--- config.mk ---
export PLATFORM = asap7
export DESIGN_NAME = conv_frame_packer
export DESIGN_NICKNAME = d
export VERILOG_FILES = /design/src/rtl/conv_frame_packer.sv
export SDC_FILE = /design/constraint.sdc
export NUM_CORES = 1
export LEC_CHECK = 0
export BUFFER_PORTS_ARGS = -buffer_cell BUFx2_ASAP7_75t_R
export CORE_UTILIZATION = 40
export CORNER = BC
export DETAILED_ROUTE_END_ITERATION = 12
export GPL_TIMING_DRIVEN = 0
export PLACE_DENSITY = 0.61
export REMOVE_ABC_BUFFERS = 1
export SLEW_MARGIN = 0
export SYNTH_ARGS = -nofsm -noshare
export SYNTH_HDL_FRONTEND = slang
export SYNTH_SLANG_ARGS = --single-unit
--- constraint.sdc ---
# times in ps, capacitances in fF
create_clock -name clk -period 4370 [get_ports clk]
set_clock_uncertainty 20 [all_clocks]
set_input_delay 437 -clock clk [delete_from_list [all_inputs] [get_ports clk]]
set_output_delay 437 -clock clk [all_outputs]
set_load 1 [all_outputs]
--- src/rtl/conv_frame_packer.sv ---
// conv_frame_packer: collects a raster stream of CH-channel pixels (one per
// beat) into a flattened H x W x CH frame bus, then presents that frame with
// out_vld held for SEND_CYCLES cycles while the contents stay frozen.
// Channel c, pixel p (raster order, column fastest) lives at bit offset
// (c*H*W + p)*DW of conv_lin.
module conv_frame_packer #(
  parameter int DW          = 8,
  parameter int H           = 6,
  parameter int W           = 6,
  parameter int CH          = 3,
  parameter int SEND_CYCLES = 9
) (
  input  logic                   clk,
  input  logic                   rst,
  input  logic                   in_vld,
  output logic                   in_rdy,
  input  logic                   in_sof,
  input  logic [CH*DW-1:0]       in_data,
  input  logic                   err_clr,
  output logic [H*W*CH*DW-1:0]   conv_lin,
  output logic                   out_vld,
  output logic                   sof_err
);

  localparam int NPIX = H * W;

  typedef enum logic {
    FILL = 1'b0,
    SEND = 1'b1
  } state_t;

  state_t      state;
  state_t      state_nx;
  logic [5:0]  pix_cnt;
  logic [5:0]  pix_cnt_nx;
  logic [3:0]  snd_cnt;
  logic [3:0]  snd_cnt_nx;
  logic        accept;
  logic        resync;
  logic        last_beat;
  logic [5:0]  slot;

  // Handshake decode: which slot this beat lands in, and whether it is a resync
  // (SOF seen mid-frame) or the final beat of the frame.
  always_comb begin
    accept    = in_vld & in_rdy;
    resync    = accept & in_sof & (pix_cnt != 6'd0);
    slot      = resync ? 6'd0 : pix_cnt;
    last_beat = accept & ~resync & (pix_cnt == 6'(NPIX - 1));
  end

  // Next-state and counter logic for the FILL/SEND sequencer.
  always_comb begin
    state_nx   = state;
    pix_cnt_nx = pix_cnt;
    snd_cnt_nx = snd_cnt;
    case (state)
      FILL: begin
        if (resync) begin
          pix_cnt_nx = 6'd1;
        end else if (last_beat) begin
          pix_cnt_nx = 6'd0;
          snd_cnt_nx = 4'd0;
          state_nx   = SEND;
        end else if (accept) begin
          pix_cnt_nx = pix_cnt + 6'd1;
        end else begin
          pix_cnt_nx = pix_cnt;
        end
      end
      SEND: begin
        if (snd_cnt == 4'(SEND_CYCLES - 1)) begin
          snd_cnt_nx = 4'd0;
          state_nx   = FILL;
        end else begin
          snd_cnt_nx = snd_cnt + 4'd1;
        end
      end
      default: begin
        state_nx   = FILL;
        pix_cnt_nx = 6'd0;
        snd_cnt_nx = 4'd0;
      end
    endcase
  end

  // State, counters and the handshake outputs, all registered from the next state.
  always_ff @(posedge clk or posedge rst) begin
    if (rst) begin
      state   <= FILL;
      pix_cnt <= 6'd0;
      snd_cnt <= 4'd0;
      in_rdy  <= 1'b1;
      out_vld <= 1'b0;
    end else begin
      state   <= state_nx;
      pix_cnt <= pix_cnt_nx;
      snd_cnt <= snd_cnt_nx;
      in_rdy  <= (state_nx == FILL);
      out_vld <= (state_nx == SEND);
    end
  end

  // Frame storage: only the addressed slot of each channel is written on a beat.
  always_ff @(posedge clk or posedge rst) begin
    if (rst) begin
      conv_lin <= '0;
    end else if (accept) begin
      for (int p = 0; p < NPIX; p++) begin
        for (int c = 0; c < CH; c++) begin
          if (slot == 6'(p)) begin
            conv_lin[(c*NPIX + p)*DW +: DW] <= in_data[c*DW +: DW];
          end
        end
      end
    end
  end

  // Sticky SOF error flag; a new error in the clearing cycle takes priority.
  always_ff @(posedge clk or posedge rst) begin
    if (rst) begin
      sof_err <= 1'b0;
    end else if (resync) begin
      sof_err <= 1'b1;
    end else if (err_clr) begin
      sof_err <= 1'b0;
    end else begin
      sof_err <= sof_err;
    end
  end

endmodule

======== Word level (Yosys, flattened, before mapping) ========
Index checks and enable logic that the tools add are counted.
word-level totals
  register bits ........................... 877
  input port bits ......................... 29
  output and inout bits ................... 867
  word-level logic and storage cells ...... 146
cells by class
  add/subtract/negate cells ............... 2
  equal/unequal tests ..................... 39
  mux-type cells .......................... 14
  bitwise operators ....................... 8
  reduce and logical (&&, ||, !) cells .... 42
operator list
  kind                   count
  $eq A6 B5 Y1 const B   16
  $reduce_and A2 Y1      38
  $eq A6 B4 Y1 const B   8
  $eq A6 B6 Y1 const B   5
  $eq A6 B3 Y1 const B   4
  $mux W6                4
  $eq A6 B2 Y1 const B   2
  $mux W4                3
  $pmux W4 S2            1
  $add A6 B1 Y6 const B  1
  $eq A6 B1 Y1 const B   1
  $logic_not A6 Y1       1
  $reduce_bool A6 Y1     1
  $and A1 B1 Y1          5
  $mux W1                5
  $add A4 B1 Y4 const B  1
  $eq A4 B4 Y1 const B   1
  $ne A2 B2 Y1 const B   2
  $not A1 Y1             3
  $reduce_bool A3 Y1     1
  $pmux W1 S2            1
  $reduce_bool A2 Y1     1

======== Logic depth before layout (Yosys ltp) ========
Gate-level depths: netlist of the first run.
  depth in word-level cells ............... 10
  depth in mapped cells ................... 8
  gate-level depth less buffers ........... 4

======== Worst setup path after synthesis of the first run ========
No wires, ideal clock.
  path kind ............................... in2reg
  start point ............................. in in_vld
  end point ............................... reg conv_lin[272]
  library setup time ...................... 14.6 ps
  data arrival time ....................... 581.3 ps
  required time ........................... 4335.4 ps
  setup slack ............................. 3754.0 ps
  cell stages on the path ................. 8
  buffers on the path ..................... 4
  cell sequence ........................... BUFx6f -> INVx3 -> BUFx6f -> OR3x1 -> BUFx3 -> AND4x1 -> BUFx3 -> OA21x2
between the ends
  longest elaborated chain between the ends .. 6
ends and longest elaborated chain
  item                            line  source
  start: declaration              15    input logic in_vld,
  $and A1 B1 Y1 *                 46    accept = in_vld & in_rdy;
  $and A1 B1 Y1 (2 in a row)      47    resync = accept & in_sof & (pix_cnt != 6'd0);
  $mux W6                         48    slot = resync ? 6'd0 : pix_cnt;
  $eq A6 B6 Y1                    111   if (slot == 6'(p)) begin
  $reduce_and A2 Y1 (no line) *   -
  end signal: indexed assignment  112   conv_lin[(c*NPIX + p)*DW +: DW] <= in_data[c*DW +: DW];
  end: declaration                20    output logic [H*W*CH*DW-1:0] conv_lin,
Mark *: on every way between the ends. The rest lies on a longest branch, timed or not.
A chain may end at the register's enable or synchronous reset.

======== Worst setup path after layout of the first run ========
  start point ............................. in in_vld
  end point ............................... reg conv_lin[517]
between the ends
  longest elaborated chain between the ends .. 6
ends and longest elaborated chain
  item                           line
  $and A1 B1 Y1 *                46
  $and A1 B1 Y1 (2 in a row)     47
  $mux W6                        48
  $eq A6 B5 Y1                   111
  $reduce_and A2 Y1 (no line) *  -
Marks and branches as above.

==> metrics.txt, run 1 <==
Core Area 1480 um2; H-tree levels 2; CP cell instances BUFx2, INVx3, OR5x2, BUFx16f, BUFx16f, BUFx16f, OR4x1, OA21x2; DRC Markers 0; Fillers 7617; clock tree buffer depth 3; commonest non-fill, non-tap cell in the layout BUFx2; IO Count 896; RSZ-0062 raised after global routing no; CTS tree built; startpoint type of the worst setup path primary input; Num CTS Buffers 47; Die ar. 1640 um2; Pre-Repair DR Iteration Count 4; XOR/XNOR share of the synthesized area 0.0270%; crit path max-delay cell type OR5x2; Seq/Total Area, Yosys 56.0%; final WL 19900 um; WHS 18.8 ps; Worst-Margin Slew 287 ps; dpl cells 5796; Worst Hold Class reg2reg; row cnt 142; most frequent cells in the layout BUFx2, DFFASRHQNx1, TIEHIx1, INVx1, OA21x2; share of layout cells above drive strength 1 35.5%; register bit total from synthesis 877; Peak VDD IR 0.000506 V; Slew headroom 10.4%; YS warnings 1; Port-buffer cells 895; period utilisation layout 15.9%; Final Max Tran Viols 0; min Tclk post-route 694 ps; Synth async-reset ratio 100%; # resized after CTS 0; Worst Path Required 4418 ps; number of global-route vias before repair 38700; Compound-Gate Fraction of Synth Area 18.1%; Crit Path Max Fanout 37; die height 40.5 um; initial DRC count 1336; Leak 370 nW; global-route wire length before repair 27600 um; final setup vio count 0; fin cells 5883; pin count of the biggest net entering global routing 92; dominant synthesized flop cell DFFASRHQNx1; GRT Overall Usage 13.9%; largest family of logic cells by synthesized area compound AO/OA/AOI/OAI gates; mean routed wirelength per cell 3.39 um; Die Width 40.5 um; Final Hold Viols 0; P&R area growth vs syn 20.0%; Crit path top cell by count BUFx16f; Power Density 1280 nW/um2; hpwl dp 12400 um; Critical Path AT 742 ps; vias post-DR 47600; clock transition at the registers of the reported paths 14 ps; max-cap check violation count 0; Avg Vias per Cell 8.10; Gate Count Post-Synth 4055; CTS sink cnt 877; antenna diode count 0; Overflow after GRT 0; Fin Setup TNS 0 ps; delay of the slowest cell on the worst path 79 ps; Post-Syn Area 594 um2; crit path kind in2reg; post-synthesis simple-gate area fraction 13.3%; status finished clean; RD Place Congestion 0.572; CTS root buf BUFx8; Yosys cell types 35; Post-CTS Setup Bufs 0; Clock Latency Late Sink 79 ps; ANT nets after route 0; Initial Util 40.2%; post-synthesis average cell area 0.146 um2; fmax 1.44 GHz; Post-CTS Hold Fix Bufs 0; Adder-Cell Fraction of Synth Area 0%; Worst setup EP type register; nets@finish 5522
-- cell families after synthesis --
family                 after synthesis
other                                1
AND/OR/NAND/NOR                    774
flip-flops                         877
XOR/XNOR                             1
buffers and inverters             1324
AO/OA/AOI/OAI                     1078
-- flip-flops by register name, indices dropped and copies added (netlist names) --
register	cells
state	1
pix_cnt	6
sof_err	1
snd_cnt	4
conv_lin	864
in_rdy	1
-- through the flow --
stage	setup WS [ps]	total power, mW	utilization (%)	area (um2)
2_1_floorplan	1659	0.543	-	596
3_3_place_gp	953	0.671	45.5	672
3_5_place_dp	3525	0.681	46.8	691
4_1_cts	3610	0.912	48.2	711
5_1_grt	3684	0.937	48.3	712
6_report	3676	0.913	48.3	712
-- area by class of cell --
class / instances / area, um2 / area share [%]
clock buffers: 73 / 19.1 / 2.68
repair buffers: 958 / 85.3 / 12.0
well taps: 356 / 10.4 / 1.46
tie cells: 877 / 38.4 / 5.38
clock inverters: 10 / 0.831 / 0.117
multi-input cells: 1853 / 187 / 26.3
inverters: 879 / 38.5 / 5.41
flip-flops and latches: 877 / 332 / 46.7
-- per-layer routing --
layer  vias to the layer above  wire length (um)  GRT usage (%)
M4                         616              3290           6.78
M6                           2                 4              0
M1                       15400                 -              -
M2                       27200              6900           33.2
M3                        4407              9160           26.4
M5                           4               575           2.38
M7                           -                 0              0
-- synth_stat cells, types with 10 or more instances --
cell           n  area share [%]
DFFASRHQNx1  877              56
INVx1        875             6.4
OA21x2       868              15
OR4x1        484             8.3
BUFx2        358             4.4
AO21x1       195             2.9
OR5x1        124             2.4
OR3x1         62            0.91
BUFx3         44            0.65
NAND2x1       40            0.59
BUFx6f        32            0.79
AND2x2        12            0.18
AND4x1        12            0.21
AND3x1        10            0.15
BUFx4f        10            0.20
-- path summary, 6_finish.rpt --
kind,from,endpoint,slack (ps),cells after the start
min in group asynchronous,rst,conv_lin[120],351,2
max,in_vld,conv_lin[517],3676,8
max reg2reg,pix_cnt[0],conv_lin[859],3936,4
max in group asynchronous,rst,conv_lin[84],3712,6
min,sof_err,sof_err,19,1
min reg2reg,sof_err,sof_err,19,1
-- worst max-delay path: cells and delay by family --
family / cells / cell delay, ps
AO/OA/AOI/OAI: 1 / 14
buffers and inverters: 5 / 125
AND/OR/NAND/NOR: 2 / 113
-- report_power, final --
group          switching [mW]  internal, mW
combinational           0.196         0.158
sequential             0.0221         0.303
clock                   0.110         0.123
total                   0.328         0.585
No activity file was read; power rests on OpenSTA's default activity.
==> inputs of run 2 (changes only) <==
==> constraint.sdc (replaced) <==
# times in ps, capacitances in fF
create_clock -name clk -period 690 [get_ports clk]
set_clock_uncertainty 20 [all_clocks]
set_input_delay 69 -clock clk [delete_from_list [all_inputs] [get_ports clk]]
set_output_delay 69 -clock clk [all_outputs]
set_load 1 [all_outputs]
==> metrics.txt, run 2 (synthesis gave the netlist of run 1 again) <==
share of layout cells above drive strength 1 35.6% (was 35.5%); Worst-Margin Slew 291 ps (was 287 ps); initial DRC count 1296 (was 1336); commonest non-fill, non-tap cell in the layout BUFx2 (unchanged); Leak 370 nW (about the same); antenna diode count 0 (unchanged); Final Max Tran Viols 0 (unchanged); Largest regs conv_lin: 864 flops, pix_cnt: 6 flops, snd_cnt: 4 flops (unchanged); hpwl dp 12400 um (unchanged); WHS 7.66 ps (was 18.8 ps); P&R area growth vs syn 20.0% (about the same); Slew headroom 9.02% (was 10.4%); final WL 19900 um (about the same); Pre-Repair DR Iteration Count 4 (unchanged); min Tclk post-route 432 ps; Num CTS Buffers 47 (unchanged); Worst setup EP type register (unchanged); R2R Path End conv_lin[859] (unchanged); M4 wire length 3330 um (was 3290 um); max reg flops 864 (unchanged); die height 40.5 um (unchanged); number of global-route vias before repair 38700 (about the same); FF-to-FF path depth 4 (unchanged); Critical Path AT 472 ps (was 742 ps); global-route wire length before repair 27600 um (about the same); Clock Latency Late Sink 79 ps (about the same); Initial Util 40.2% (unchanged); GRT Overall Usage 13.9% (about the same); Final Hold Viols 0 (unchanged); Port-buffer cells 895 (unchanged); Peak VDD IR 0.00321 V (was 0.000506 V); RD Place Congestion 0.572 (unchanged); crit path kind reg2reg (was in2reg); R2R setup slack 258 ps (was 3936 ps); nets@finish 5527 (was 5522); ANT nets after route 0 (unchanged); RSZ-0062 raised after global routing no (unchanged); final setup vio count 0 (unchanged); startpoint type of the worst setup path register (was primary input); CTS sink cnt 877 (unchanged); vias post-DR 47600 (about the same); Die Width 40.5 um (unchanged); Worst Hold Class in2async (was reg2reg); Crit Path Max Fanout 26 (was 37); most frequent cells in the layout BUFx2, DFFASRHQNx1, TIEHIx1, INVx1, OA21x2 (unchanged); mean routed wirelength per cell 3.39 um (about the same); fmax 2.32 GHz; DP Worst Slack 213 ps (was 3525 ps); status finished clean (unchanged); M3 Routed Length 9170 um (was 9160 um); Die ar. 1640 um2 (unchanged); Avg Vias per Cell 8.08 (was 8.10); fin worst setup slack 258 ps (was 3676 ps); Top reg by flops conv_lin (unchanged); max-cap check violation count 0 (unchanged); Power Density 8110 nW/um2 (was 1280 nW/um2); CTS root buf BUFx8 (unchanged); clock transition at the registers of the reported paths 14 ps (about the same); pin count of the biggest net entering global routing 92 (unchanged); period utilisation layout 62.6%; Core Area 1480 um2 (unchanged); PnR Total Power 5.78 mW (was 0.913 mW); IO Count 896 (unchanged); CTS tree built (unchanged); H-tree levels 2 (unchanged); row cnt 142 (unchanged); clock tree buffer depth 3 (unchanged); RR Startpoint pix_cnt[0] (unchanged); Worst Path Required 730 ps (was 4418 ps); M2 Routed Length 6860 um (was 6900 um); DRC Markers 0 (unchanged); Overflow after GRT 0 (unchanged)
## run 2: changes by cell type in the layout (fill, tap and decap cells not counted)
cell,delta
BUFx2,+5
## run 2: how the worst max path moves through the flow
stage / from / end / slack (ps) / depth (start not counted)
2_1_floorplan: rst / in_rdy / -1653 / 1
5_1_grt: pix_cnt[0] / conv_lin[568] / 244 / 4
3_5_place_dp: in_sof / conv_lin[266] / 213 / 5
4_1_cts: in_rdy / conv_lin[555] / 245 / 4
3_3_place_gp: rst / in_rdy / -2359 / 2
6_report: pix_cnt[0] / conv_lin[859] / 258 / 4
## run 2: per-layer routing
layer | share of wire (%) | vias to the layer above | GRT usage (%)
M4 | 17 | 620 | 6.78
M1 | - | 15400 | -
M5 | 2.9 | 2 | 2.41
M2 | 34 | 27100 | 33.3
M3 | 46 | 4399 | 26.4
M6 | 0.030 | 0 | 0
M7 | 0 | - | 0
## run 2: final cells by class
| cell class | count | area [um2] |
|---|---|---|
| fillers | 7616 | 763 |
| flip-flops and latches | 877 | 332 |
| multi-input cells | 1853 | 187 |
| repair buffers | 963 | 85.6 |
| inverters | 879 | 38.5 |
| tie cells | 877 | 38.4 |
| clock buffers | 73 | 19.1 |
| well taps | 356 | 10.4 |
| clock inverters | 10 | 0.831 |
## run 2: timing repair
item | CTS | global route
endpoints found under the setup margin | 0 | 0
gates resized for setup | 0 | 0
hold endpoints to repair | 37 | 0
hold buffers | 5 | 0
setup buffers | 0 | 0
## run 2: power breakdown
part           leakage (nW)  internal, mW  switching [mW]
combinational           258          1.00            1.24
sequential             92.6          1.92           0.140
clock                  19.4         0.782           0.698
## run 2: critical path, cell delays in order, from the launching register on
cell	delay (ps)
DFFASRHQNx1	92
NOR2x1	62
AND3x1	72
NAND2x1	107
OA21x2	33
## run 2: through the flow
stage          cells  cell area, um2  setup TNS [ps]  util, %
6_report        5888             713               0     48.3
5_1_grt         5888             713               0     48.3
4_1_cts         5884             712               0     48.2
3_5_place_dp    5796             691               0     46.8
3_3_place_gp    5737             672        -1454400     45.5
2_1_floorplan   4486             596         -961992        -
